**config.mk**
```make
export PLATFORM = ihp-sg13g2
export DESIGN_NAME = alu_exec_unit
export DESIGN_NICKNAME = d
export VERILOG_FILES = /design/src/rtl/alu_pkg.sv /design/src/rtl/alu_shift_seq.sv /design/src/rtl/alu_exec_unit.sv
export SDC_FILE = /design/constraint.sdc
export NUM_CORES = 1
export LEC_CHECK = 0
export BUFFER_PORTS_ARGS = -buffer_cell sg13g2_buf_1
export CAP_MARGIN = 20
export CELL_PAD_IN_SITES_DETAIL_PLACEMENT = 1
export CELL_PAD_IN_SITES_GLOBAL_PLACEMENT = 1
export CORE_UTILIZATION = 42
export CTS_CLUSTER_SIZE = 7
export DETAILED_ROUTE_END_ITERATION = 8
export PLACE_DENSITY_LB_ADDON = 0.15
export SLEW_MARGIN = 20
export SYNTH_ARGS = -nofsm -noshare
export SYNTH_HDL_FRONTEND = slang
export SYNTH_SLANG_ARGS = --single-unit
```
**constraint.sdc**
```tcl
create_clock -name clk -period 2.75 [get_ports clk]
set_input_delay 0.275 -clock clk [delete_from_list [all_inputs] [get_ports clk]]
set_output_delay 0.275 -clock clk [all_outputs]
set_load 0.005 [all_outputs]
```
**src/rtl/alu_pkg.sv**
```systemverilog
// Shared encodings for the execute-stage ALU: control codes,
// funct3 compare selectors, FSM states and shift kinds.
package alu_pkg;

    localparam logic [3:0] AND = 4'b0000;
    localparam logic [3:0] OR  = 4'b0001;
    localparam logic [3:0] XOR = 4'b0010;
    localparam logic [3:0] LSL = 4'b0011;
    localparam logic [3:0] RSL = 4'b0100;
    localparam logic [3:0] RSA = 4'b0101;
    localparam logic [3:0] ADD = 4'b0110;
    localparam logic [3:0] SUB = 4'b0111;

    localparam logic [2:0] F3_SLT  = 3'b010;
    localparam logic [2:0] F3_SLTU = 3'b011;

    typedef enum logic {
        IDLE  = 1'b0,
        SHIFT = 1'b1
    } state_t;

    typedef enum logic [1:0] {
        SK_LSL = 2'd0,
        SK_RSL = 2'd1,
        SK_RSA = 2'd2
    } shift_kind_t;

endpackage

```
**src/rtl/alu_shift_seq.sv**
```systemverilog
// Iterative shifter: moves the accumulator by at most SHIFT_STEP
// bit positions per cycle until the captured count is exhausted.
module alu_shift_seq
    import alu_pkg::*;
#(
    parameter int XLEN       = 32,
    parameter int SHIFT_STEP = 1
) (
    input  logic            clk,
    input  logic            rst_n,
    input  logic            clear,
    input  logic            start,
    input  logic [XLEN-1:0] src,
    input  logic [4:0]      shamt,
    input  shift_kind_t     kind,
    output logic            busy,
    output logic            done,
    output logic [XLEN-1:0] value
);

    localparam logic [5:0] STEP_W = 6'(SHIFT_STEP);

    logic [XLEN-1:0] r_acc;
    logic [5:0]      r_cnt;
    shift_kind_t     r_kind;
    logic [5:0]      w_k;
    logic [XLEN-1:0] w_next;

    assign w_k = (r_cnt > STEP_W) ? STEP_W : r_cnt;

    always_comb begin
        w_next = r_acc;
        case (r_kind)
            SK_LSL:  w_next = r_acc << w_k;
            SK_RSL:  w_next = r_acc >> w_k;
            SK_RSA:  w_next = $signed(r_acc) >>> w_k;
            default: w_next = r_acc;
        endcase
    end

    assign busy  = (r_cnt != 6'd0);
    assign done  = busy && (r_cnt <= STEP_W);
    assign value = w_next;

    always_ff @(posedge clk) begin
        if (!rst_n || clear) begin
            r_acc  <= '0;
            r_cnt  <= '0;
            r_kind <= SK_LSL;
        end else if (start) begin
            r_acc  <= src;
            r_cnt  <= {1'b0, shamt};
            r_kind <= kind;
        end else if (busy) begin
            r_acc <= w_next;
            r_cnt <= r_cnt - w_k;
        end
    end

endmodule

```
**src/rtl/alu_exec_unit.sv**
```systemverilog
// Execute-stage ALU with registered result/flags, valid/ready on both
// sides and a multi-cycle iterative path for nonzero shifts.
module alu_exec_unit
    import alu_pkg::*;
#(
    parameter int XLEN       = 32,
    parameter int SHIFT_STEP = 1
) (
    input  logic            clk,
    input  logic            rst_n,
    input  logic            flush,
    input  logic            in_valid,
    output logic            in_ready,
    input  logic [3:0]      alu_cntl,
    input  logic [3:0]      funct,
    input  logic [XLEN-1:0] op_a,
    input  logic [XLEN-1:0] op_b,
    output logic            out_valid,
    input  logic            out_ready,
    output logic [XLEN-1:0] result,
    output logic            zero,
    output logic            lt,
    output logic            ltu,
    output logic            illegal
);

    state_t          r_state;
    state_t          w_state_nx;
    logic            r_out_valid;
    logic [XLEN-1:0] r_result;
    logic            r_zero, r_lt, r_ltu, r_illegal;
    logic            r_lt_p, r_ltu_p;

    logic            w_accept, w_start, w_lt, w_ltu, w_ill, w_is_shift;
    logic [XLEN-1:0] w_res;
    shift_kind_t     w_kind;
    logic            w_sh_busy, w_sh_done;
    logic [XLEN-1:0] w_sh_value;
    logic            w_unused;

    assign w_unused = funct[3];

    assign in_ready = rst_n && (r_state == IDLE)
                      && (!r_out_valid || out_ready);
    assign w_accept = in_valid && in_ready && !flush;
    assign w_lt     = $signed(op_a) < $signed(op_b);
    assign w_ltu    = op_a < op_b;
    assign w_start  = w_accept && w_is_shift && (op_b[4:0] != 5'd0);

    // Shift codes fall through with op_a so shamt==0 completes in one cycle.
    always_comb begin
        w_res      = '0;
        w_ill      = 1'b0;
        w_is_shift = 1'b0;
        w_kind     = SK_LSL;
        case (alu_cntl)
            AND: w_res = op_a & op_b;
            OR:  w_res = op_a | op_b;
            XOR: w_res = op_a ^ op_b;
            ADD: w_res = op_a + op_b;
            LSL: begin
                w_res      = op_a;
                w_is_shift = 1'b1;
                w_kind     = SK_LSL;
            end
            RSL: begin
                w_res      = op_a;
                w_is_shift = 1'b1;
                w_kind     = SK_RSL;
            end
            RSA: begin
                w_res      = op_a;
                w_is_shift = 1'b1;
                w_kind     = SK_RSA;
            end
            SUB: begin
                case (funct[2:0])
                    F3_SLT:  w_res = {{(XLEN-1){1'b0}}, w_lt};
                    F3_SLTU: w_res = {{(XLEN-1){1'b0}}, w_ltu};
                    default: w_res = op_a - op_b;
                endcase
            end
            default: w_ill = 1'b1;
        endcase
    end

    alu_shift_seq #(
        .XLEN       (XLEN),
        .SHIFT_STEP (SHIFT_STEP)
    ) u_shift (
        .clk   (clk),
        .rst_n (rst_n),
        .clear (flush),
        .start (w_start),
        .src   (op_a),
        .shamt (op_b[4:0]),
        .kind  (w_kind),
        .busy  (w_sh_busy),
        .done  (w_sh_done),
        .value (w_sh_value)
    );

    always_comb begin
        w_state_nx = r_state;
        if (flush) begin
            w_state_nx = IDLE;
        end else begin
            case (r_state)
                IDLE:    if (w_start) w_state_nx = SHIFT;
                SHIFT:   if (w_sh_done || !w_sh_busy) w_state_nx = IDLE;
                default: w_state_nx = IDLE;
            endcase
        end
    end

    always_ff @(posedge clk) begin
        if (!rst_n) r_state <= IDLE;
        else        r_state <= w_state_nx;
    end

    always_ff @(posedge clk) begin
        if (!rst_n || flush) begin
            r_out_valid <= 1'b0;
            r_result    <= '0;
            r_zero      <= 1'b0;
            r_lt        <= 1'b0;
            r_ltu       <= 1'b0;
            r_illegal   <= 1'b0;
            r_lt_p      <= 1'b0;
            r_ltu_p     <= 1'b0;
        end else if (w_start) begin
            r_out_valid <= 1'b0;
            r_lt_p      <= w_lt;
            r_ltu_p     <= w_ltu;
        end else if (w_accept) begin
            r_out_valid <= 1'b1;
            r_result    <= w_res;
            r_zero      <= (w_res == '0);
            r_lt        <= w_lt;
            r_ltu       <= w_ltu;
            r_illegal   <= w_ill;
        end else if (r_state == SHIFT && w_sh_done) begin
            r_out_valid <= 1'b1;
            r_result    <= w_sh_value;
            r_zero      <= (w_sh_value == '0);
            r_lt        <= r_lt_p;
            r_ltu       <= r_ltu_p;
            r_illegal   <= 1'b0;
        end else if (out_ready) begin
            r_out_valid <= 1'b0;
        end
    end

    assign out_valid = r_out_valid;
    assign result    = r_result;
    assign zero      = r_zero;
    assign lt        = r_lt;
    assign ltu       = r_ltu;
    assign illegal   = r_illegal;

endmodule
```
==> results.json, run 1 <==
{
  "status": "finished with violations",
  "violations": "max-fanout violations",
  "grt_pass1_wl_um": 86200,
  "yosys.area_share.simple_pct": 33.5,
  "core-area_um2": 41900,
  "die_h_um": 241,
  "drv_fanout": 1,
  "drive_above_1_share_pct": 5.89,
  "p_per_area_nw_per_um2": 175,
  "vias_per_cell": 6.06,
  "synthTopCellsByArea": "dfrbpq_1 (22%), nor2_1 (9.7%), o21ai_1 (9.0%)",
  "vias": 12600,
  "yosysWarnings": 1,
  "n_antenna_cell": 0,
  "ios": 115,
  "ys_ff_latch": 80,
  "required_ns": 2.92,
  "synth-xor-area-share_pct": 4.40,
  "slew_viol_final": 0,
  "hold_buffers": 0,
  "whs_ns": 0.205,
  "clk_pin_slew_ns": 0.03,
  "cp_common_cell": "buf_2",
  "critPathCaptureType": "register",
  "grt_max_degree": 17,
  "crit_type": "input pin to register",
  "cts_tree": "built",
  "root_buffer": "buf_8",
  "max_freq_mhz": 374,
  "dieArea_um2": 58000,
  "hold_viol": 0,
  "ys_seq_area_share_pct": 22.0,
  "tap-cell-count": 0,
  "worst_ep_arrival_time_ns": 2.85,
  "finalSetupViolations": 0,
  "first_pass_iters": 5,
  "hp-class": "input pin to register",
  "syn-cell-area_um2": 17800,
  "grt_pass1_vias": 12800,
  "insertion_delay_ns": 0.30,
  "initial_core_util_pct": 42.5,
  "dp_hpwl_um": 46900,
  "ir_drop_mv": 3.90,
  "overflow": 0,
  "first_iter_violations": 860,
  "syn_avg_cell_area_um2": 11.5,
  "cts_sinks": 80,
  "fin_crit_sh_pct": 97.3,
  "critical_path.max_stage_delay_ns": 0.17,
  "wire_per_inst_um": 27.2,
  "rows": 54,
  "rsz0062_at_grt": "true",
  "utilization_pct": 53.4,
  "placed_cell_area_um2": 20800,
  "cap_violations": 0,
  "cts_buffers": 17,
  "syn_to_final_growth_pct": 25.7,
  "p_leak_nw": 1080,
  "critPathMaxFanout": 4,
  "fin_crit_ns": 2.68,
  "drt-total-wl_um": 56400,
  "yosysTopAreaCell": "dfrbpq_1",
  "ys.flop_type": "dfrbpq_1",
  "tightest_slew_ns": 0.412,
  "cp-start-kind": "input pin",
  "synth_mux_area_share_pct": 1.12,
  "track_usage_pct": 12.6,
  "cts_max_level": 4,
  "syn_inst": 1546,
  "grt_antenna_before_repair": 0,
  "critical-path-slowest-cell": "a221oi_1",
  "synth_compound_area_share_pct": 27.8,
  "routabilityCongestion": 0.505,
  "clock_path_buffers": 2,
  "synth_comb_area_leader": "simple AND/OR/NAND/NOR gates",
  "synth_cell_types": 41,
  "final_cell_area_um2": 22400,
  "die_w_um": 241,
  "final_nets": 2150,
  "io_buffers": 113,
  "ant_nets": 0,
  "relSlewSlack_pct": 83.6,
  "clock_skew_ns": 0.0146,
  "drc_errors": 0,
  "synth.top_cell.area_share_pct": 22.0
}
cell families (layout without fill, tap and decap cells):
kind of cell	count (synthesis)	count (layout)
xor gates and xnor gates	54	54
muxes	11	11
DFF	80	80
and+or+nand+nor	695	695
buffers and inverters	218	664
other	1	80
AOI/OAI and AO/OA	487	487
report_power, final:
part	switching (mW)	internal [mW]	total (mW)
Clock	0.382	0.870	1.25
Combinational	0.636	0.437	1.07
Sequential	0.00603	1.59	1.60
Total	1.02	2.90	3.92
routing by layer:
metal | wire [µm] | vias to the layer above | track usage (%) | part of all wire (%)
Metal5 | 5 | - | 0 | 0.0089
Metal1 | - | 6425 | - | -
Metal3 | 24800 | 327 | 19.9 | 44
Metal4 | 2130 | 4 | 0.302 | 3.8
Metal2 | 29500 | 5797 | 31.3 | 52
synthesized netlist by cell type (all sizes together) (12+ instances only):
library cell    n
nand2         133
o21ai         176
or2            12
nand4          32
nor2          239
buf           166
inv            52
nor3           54
a21o           46
a22oi          85
dfrbpq         80
a221oi         37
a21oi         143
and2           21
nand3          45
nor2b          47
xnor2          33
nor4           17
and3           14
nand2b         50
xor2           21
metrics by stage:
stage / TNS, ns / total power [mW] / worst slack [ns] / instances
after floorplan: 0 / 2.27 / 0.0955 / 1625
after global placement: -1.75 / 2.56 / -0.288 / 2007
after detailed placement: -3.32 / 2.59 / -0.397 / 2007
after CTS: -0.00247 / 3.86 / -0.00247 / 2032
after global routing: -0.464 / 4.09 / -0.0956 / 2071
final: 0 / 3.92 / 0.0742 / 2071
final cells by class:
cell class                      count  area (µm²)
Sequential cell                    80        3920
Tie cell                           80         581
Fill cell                        3385       19500
Multi-Input combinational cell   1247       12000
Inverter                           52         288
Clock buffer                       17         749
Timing Repair Buffer              595        4810
final timing paths:
kind	endpoint	depth (start not counted)	slack (ns)	start
max	result[31]	25	0.07	op_a[0]
min	out_valid	3	0.21	out_ready
max reg2reg	zero	16	0.19	u_shift.r_cnt[2]
min reg2reg	u_shift.r_cnt[5]	2	0.29	u_shift.r_cnt[5]
worst max-delay path: cells and delay by family:
family | cells | cell delay [ns]
buffers and inverters | 9 | 0.96
xor gates and xnor gates | 1 | 0.10
AOI/OAI and AO/OA | 10 | 1.07
and+or+nand+nor | 5 | 0.45
flip-flops by register name (all words and copies together) (netlist names):
register and count:
u_shift.r_cnt 6, illegal 1, result 32, r_state 1, out_valid 1, ltu 1, r_ltu_p 1, r_lt_p 1
zero 1, u_shift.r_acc 32, u_shift.r_kind 2, lt 1
cell usage in the layout (no fill, tap or decap), types with 7 or more instances in the layout:
cell type | netlist | final
nor3_1 | 52 | 49
xnor2_1 | 33 | 33
a21oi_2 | 2 | 7
mux2_1 | 11 | 11
nor4_2 | 2 | 7
buf_16 | 2 | 17
o21ai_1 | 176 | 176
or3_1 | 9 | 9
xor2_1 | 21 | 21
nand2b_1 | 47 | 46
inv_1 | 51 | 51
buf_2 | 20 | 41
nand3_1 | 45 | 45
and3_1 | 13 | 13
a21oi_1 | 141 | 136
or2_1 | 12 | 12
buf_1 | 116 | 527
buf_8 | 18 | 22
nand4_1 | 32 | 32
a22oi_1 | 85 | 85
nor2b_1 | 47 | 45
and4_1 | 9 | 9
nand2_1 | 132 | 128
nor4_1 | 15 | 10
a21o_1 | 44 | 44
nor2_1 | 238 | 237
tiehi | 1 | 80
and2_1 | 21 | 21
dfrbpq_1 | 80 | 80
a221oi_1 | 37 | 37
what timing repair did:
action	in CTS	in global routing
setup endpoints to repair	3	13
resized for setup	3	85
pin swaps	9	73
setup buffers	8	41
endpoints found under the hold margin	0	0
No activity file was read; power rests on OpenSTA's default activity.
==> inputs of run 2 (changes only) <==
--- a/config.mk
+++ b/config.mk
@@ -9,10 +9,9 @@
 export CAP_MARGIN = 20
 export CELL_PAD_IN_SITES_DETAIL_PLACEMENT = 1
 export CELL_PAD_IN_SITES_GLOBAL_PLACEMENT = 1
-export CORE_UTILIZATION = 42
-export CTS_CLUSTER_SIZE = 7
+export CORE_UTILIZATION = 47
 export DETAILED_ROUTE_END_ITERATION = 8
-export PLACE_DENSITY_LB_ADDON = 0.15
+export PLACE_DENSITY_LB_ADDON = 0.08
 export SLEW_MARGIN = 20
 export SYNTH_ARGS = -nofsm -noshare
 export SYNTH_HDL_FRONTEND = slang
==> constraint.sdc (replaced) <==
create_clock -name clk -period 2.7 [get_ports clk]
set_input_delay 0.27 -clock clk [delete_from_list [all_inputs] [get_ports clk]]
set_output_delay 0.27 -clock clk [all_outputs]
set_load 0.005 [all_outputs]
==> run 2 against run 1 <==
  * Setup slack got worse by 0.27 ns
  * Utilization rose by 7.9 points
  * Non-clock buffer count rose by 19
  * Final cell count is 0.92% higher
  * The flow finishes with violations (max-fanout violations, negative setup slack)
  * Sequential power about the same
  * Via count grew 10%
  * Critical path depth shrank 4
  * Routed wire length increased by 12%
  * Cell area rose by 2.6%
  * Register-to-register slack worse by 0.18 ns
==> results.json, run 2 (synthesis gave the netlist of run 1 again) <==
{
  "die_w_um": 230,
  "relSlewSlack_pct": 81.6,
  "cp-start-kind": "input pin",
  "tap-cell-count": 0,
  "insertion_delay_ns": 0.30,
  "first_iter_violations": 1127,
  "mostFrequentLayoutCell": "buf_1",
  "max_freq_mhz": 346,
  "rsz0062_at_grt": "true",
  "cts_sinks": 80,
  "first_pass_iters": 5,
  "wl_metal2_um": 31200,
  "syn_to_final_growth_pct": 29.0,
  "wire_per_inst_um": 30.2,
  "finalSetupViolations": 3,
  "fin_crit_sh_pct": 107,
  "tightest_slew_ns": 0.461,
  "whs_ns": 0.234,
  "initial_core_util_pct": 47.5,
  "metal4_length_um": 5620,
  "grt_antenna_before_repair": 0,
  "violations": "max-fanout violations, negative setup slack",
  "p_per_area_nw_per_um2": 180,
  "grt_pass1_wl_um": 88300,
  "clk_pin_slew_ns": 0.03,
  "critPathMaxFanout": 4,
  "vias": 13800,
  "drc_errors": 0,
  "metal3_usage_pct": 22.0,
  "ant_nets": 0,
  "metal2_usage_pct": 35.8,
  "drv_fanout": 1,
  "overflow": 0,
  "fin_crit_ns": 2.89,
  "cts_buffers": 17,
  "tns_ns": -0.275,
  "dieArea_um2": 52700,
  "busiest_layer": "Metal2",
  "final_cell_area_um2": 23000,
  "clock_path_buffers": 2,
  "grt_pass1_vias": 13100,
  "hp-class": "input pin to register",
  "crit_type": "input pin to register",
  "hold_viol": 0,
  "cts_tree": "built",
  "critPathCaptureType": "register",
  "rows": 51,
  "required_ns": 2.85,
  "vias_per_cell": 6.62,
  "most-common-layout-cells": "buf_1 (519), nor2_1 (237), o21ai_1 (176), a21oi_1 (131), nand2_1 (128)",
  "io_buffers": 113,
  "n_antenna_cell": 0,
  "grt_max_degree": 17,
  "n_fill_cell": 2964,
  "status": "finished with violations",
  "drt-total-wl_um": 63000,
  "hold_buffers": 0,
  "ios": 115,
  "cap_violations": 0,
  "ir_drop_mv": 7.85,
  "gr-usage-metal4_pct": 0.604,
  "dp_hpwl_um": 46800,
  "track_usage_pct": 14.2,
  "slew_viol_final": 0,
  "final_nets": 2169,
  "p_leak_nw": 773,
  "worst_ep_arrival_time_ns": 3.04,
  "routabilityCongestion": 0.515,
  "placed_cell_area_um2": 20800,
  "clock_skew_ns": 0.00779,
  "wl_metal3_um": 26100,
  "core-area_um2": 37500,
  "cts_max_level": 4,
  "die_h_um": 230,
  "root_buffer": "buf_8",
  "finalPower_mw": 4.13,
  "drive_above_1_share_pct": 7.56,
  "setup_ws_ns": -0.191
}
## run 2: cell count changes in the layout (fill, tap and decap cells not counted), moves of 2 or more
cell,before,now
inv_1,51,49
buf_1,527,519
a21oi_1,136,131
inv_4,1,3
buf_2,41,52
buf_16,17,23
buf_8,22,32
a21oi_2,7,12
## run 2: path summary, 6_finish.rpt
check                        start           endpoint  slack (ns)  depth (start not counted)
setup reg to reg  u_shift.r_cnt[2]               zero        0.01                         16
hold / removal            op_a[20]  u_shift.r_acc[20]        0.23                          3
hold reg to reg   u_shift.r_cnt[5]   u_shift.r_cnt[5]        0.28                          2
setup / recovery           op_b[2]               zero       -0.19                         21
## run 2: through the flow
| stage | utilization [%] | cells | setup slack, ns |
|---|---|---|---|
| 6_report | 61.3 | 2090 | -0.191 |
| 3_5_place_dp | 55.5 | 2008 | -0.463 |
| 2_1_floorplan | - | 1625 | 0.0505 |
| 4_1_cts | 58.3 | 2058 | -0.0491 |
| 3_3_place_gp | 55.5 | 2008 | -0.399 |
| 5_1_grt | 61.3 | 2090 | -0.363 |
## run 2: what timing repair did
action | in CTS | in global routing
endpoints found under the setup margin | 10 | 14
setup buffers | 33 | 37
pin swaps | 15 | 75
resized for setup | 8 | 129
## run 2: layer usage
| layer | vias to the layer above | share of wire [%] |
|---|---|---|
| Metal1 | 6468 | - |
| Metal2 | 6574 | 50 |
| Metal3 | 767 | 41 |
| Metal4 | 18 | 8.9 |
| Metal5 | - | 0.11 |
## run 2: area by class of cell
cell class	instances	area (µm²)	share of cell area, %
clock buffers	17	749	3.26
inverters	52	299	1.30
tie cells	80	581	2.53
repair buffers	614	5360	23.3
flip-flops and latches	80	3920	17.1
multi-input cells	1247	12100	52.5
## run 2: critical path, cell delays in order
cell and delay, ns:
buf_16 0.05, buf_16 0.06, nand2_2 0.08, a221oi_1 0.22, buf_1 0.12, buf_1 0.07, a22oi_1 0.11, a21o_1 0.19
nand2_1 0.07, xor2_1 0.09, a221oi_1 0.25, and4_1 0.21, and3_1 0.13, nand4_1 0.18, nor4_2 0.13, nand4_1 0.13
buf_2 0.12, nor4_2 0.14, and4_1 0.22, nand4_1 0.15, o21ai_1 0.08
## run 2: where the power goes
part	internal [mW]	switching, mW
Combinational	0.504	0.697
Clock	0.886	0.415
Sequential	1.62	0.00625
==> inputs of run 3 (changes only) <==
--- a/config.mk
+++ b/config.mk
@@ -11,7 +11,7 @@
 export CELL_PAD_IN_SITES_GLOBAL_PLACEMENT = 1
 export CORE_UTILIZATION = 47
 export DETAILED_ROUTE_END_ITERATION = 8
-export PLACE_DENSITY_LB_ADDON = 0.08
+export PLACE_DENSITY = 0.92
 export SLEW_MARGIN = 20
 export SYNTH_ARGS = -nofsm -noshare
 export SYNTH_HDL_FRONTEND = slang
==> run 3 against run 2 <==
  * The flow still finishes with violations (max-fanout violations, negative setup slack)
  * Critical endpoint unchanged
  * Utilization grew 0.64 points
  * Final cell count grew 0.29%
  * Critical path depth grew 1
  * Sequential power is essentially flat
  * Routed wire length grew 37%
  * Clock skew grew 0.0046 ns
  * Maximum frequency shrank 7.8%
  * Highest routed layer unchanged
  * Non-clock buffer count grew 6
  * Critical path type unchanged
  * Largest power group unchanged
==> results.json, run 3 (synthesis gave the netlist of run 1 again) <==
{
  "hold_buffers": 0,
  "r2r_slack_ns": -0.23,
  "crit_type": "input pin to register",
  "rsz0062_at_grt": "true",
  "worstSetupStartpoint": "op_b[5]",
  "r2r-start": "r_state",
  "cp-start-kind": "input pin",
  "drive_above_1_share_pct": 9.64,
  "finalPower_mw": 4.33,
  "cap_violations": 0,
  "ios": 115,
  "hp-class": "input pin to register",
  "reg2reg_to": "zero",
  "rows": 51,
  "critPathCaptureType": "register",
  "p_leak_nw": 740,
  "drt-total-wl_um": 86500,
  "swShare_pct": 30.2,
  "routabilityCongestion": 0.512,
  "cts_max_level": 4,
  "initial_core_util_pct": 47.5,
  "tightest_slew_ns": 0.493,
  "worstRegToRegCells": 17,
  "cts_buffers": 17,
  "worstSetupEndpoint": "zero",
  "clock_path_buffers": 2,
  "p_per_area_nw_per_um2": 186,
  "vias": 16600,
  "p_seq_share_pct": 37.6,
  "fin_crit_ns": 3.14,
  "combPwrFrac_pct": 31.7,
  "first_pass_iters": 5,
  "switchingPower_mw": 1.31,
  "required_ns": 2.85,
  "drv_fanout": 1,
  "die_h_um": 230,
  "n_fill_cell": 2909,
  "n_antenna_cell": 0,
  "clock_power_share_pct": 30.7,
  "io_buffers": 113,
  "setup_ws_ns": -0.436,
  "final_nets": 2175,
  "holdPathStages": 3,
  "most-common-layout-cells": "buf_1 (512), nor2_1 (226), o21ai_1 (176), a21oi_1 (123), nand2_1 (121)",
  "vias_per_cell": 7.90,
  "metal4_length_um": 20300,
  "dp_hpwl_um": 50500,
  "clk_pin_slew_ns": 0.03,
  "grt_max_degree": 17,
  "fin_crit_sh_pct": 116,
  "slew_viol_final": 0,
  "wire_per_inst_um": 41.3,
  "dieArea_um2": 52700,
  "first_iter_violations": 2674,
  "die_w_um": 230,
  "status": "finished with violations",
  "cts_tree": "built",
  "overflow": 0,
  "root_buffer": "buf_8",
  "tap-cell-count": 0,
  "grt_pass1_wl_um": 112000,
  "cts_sinks": 80,
  "insertion_delay_ns": 0.30,
  "max_freq_mhz": 319,
  "drc_errors": 0,
  "clock_skew_ns": 0.0124,
  "mostFrequentLayoutCell": "buf_1",
  "violations": "max-fanout violations, negative setup slack",
  "grt_pass1_vias": 14500,
  "grt_antenna_before_repair": 0,
  "syn_to_final_growth_pct": 30.4,
  "wl_metal2_um": 34600,
  "ir_drop_mv": 6.59,
  "critPathMaxFanout": 4,
  "hold_viol": 0,
  "finalSetupViolations": 16,
  "relSlewSlack_pct": 80.3,
  "pre_cts_slack_ns": -0.405,
  "track_usage_pct": 18.5,
  "core-area_um2": 37500,
  "worst_ep_arrival_time_ns": 3.29,
  "p_int_mw": 3.02,
  "ant_nets": 0,
  "wl_metal3_um": 30700
}
[run 3: per-stage QoR]
step / cell area, µm² / setup TNS, ns / std cells / hold WS [ns] / util [%]
2_1_floorplan: 18400 / 0 / 1625 / 0.254 / -
3_3_place_gp: 20500 / -1.55 / 1981 / 0.266 / 54.8
3_5_place_dp: 20500 / -4.64 / 1981 / 0.273 / 54.8
4_1_cts: 21700 / -0.0844 / 2036 / 0.166 / 57.9
5_1_grt: 23200 / -4.66 / 2096 / 0.219 / 62.0
6_report: 23200 / -3.20 / 2096 / 0.217 / 62.0
[run 3: cell type report]
type / count / area, µm² / area share [%]
clock buffer: 17 / 749 / 3.23
inverter: 52 / 296 / 1.27
sequential: 80 / 3920 / 16.9
multi-input combinational: 1247 / 12200 / 52.6
timing repair buffer: 620 / 5470 / 23.6
tie: 80 / 581 / 2.50
[run 3: metal layers]
layer   vias to the layer above  share of wire [%]  GRT usage [%]
Metal5                        -                1.1              0
Metal2                     7709                 40           46.9
Metal4                      127                 23           6.36
Metal3                     2228                 35           23.8
Metal1                     6496                  -              -
[run 3: worst max-delay path, stage by stage]
cell	delay (ns)
buf_16	0.06
buf_16	0.07
and2_1	0.08
nor4_1	0.19
buf_2	0.15
nor4_2	0.06
buf_2	0.10
a221oi_1	0.31
nor3_2	0.18
buf_1	0.11
o21ai_1	0.12
a21oi_1	0.13
mux2_1	0.17
nand2_1	0.05
nand3_1	0.13
nor4_2	0.16
nand4_1	0.15
buf_2	0.14
nor4_2	0.17
and4_1	0.22
nand4_1	0.16
o21ai_1	0.09
[run 3: how the worst min path moves through the flow]
stage	startpoint	end	slack, ns
finish	out_ready	out_valid	0.22
global route	out_ready	out_valid	0.22
CTS	out_ready	out_valid	0.17
detailed placement	u_shift.r_cnt[5]	u_shift.r_cnt[5]	0.27
global placement	u_shift.r_cnt[5]	u_shift.r_cnt[5]	0.27
floorplan	u_shift.r_cnt[5]	u_shift.r_cnt[5]	0.25
[run 3: power by group through the flow]
stage / clock (mW) / combinational [mW] / sequential, mW
2_1_floorplan: 0 / 0.671 / 1.64
3_3_place_gp: 0 / 0.927 / 1.64
3_5_place_dp: 0 / 1.00 / 1.64
4_1_cts: 1.30 / 1.06 / 1.63
5_1_grt: 1.37 / 1.43 / 1.63
6_report: 1.33 / 1.37 / 1.63
[run 3: what timing repair did]
action                                  CTS  global route
setup buffers                            38            74
endpoints found under the setup margin   11            17
resized for setup                        30           168
pin swaps                                32            98
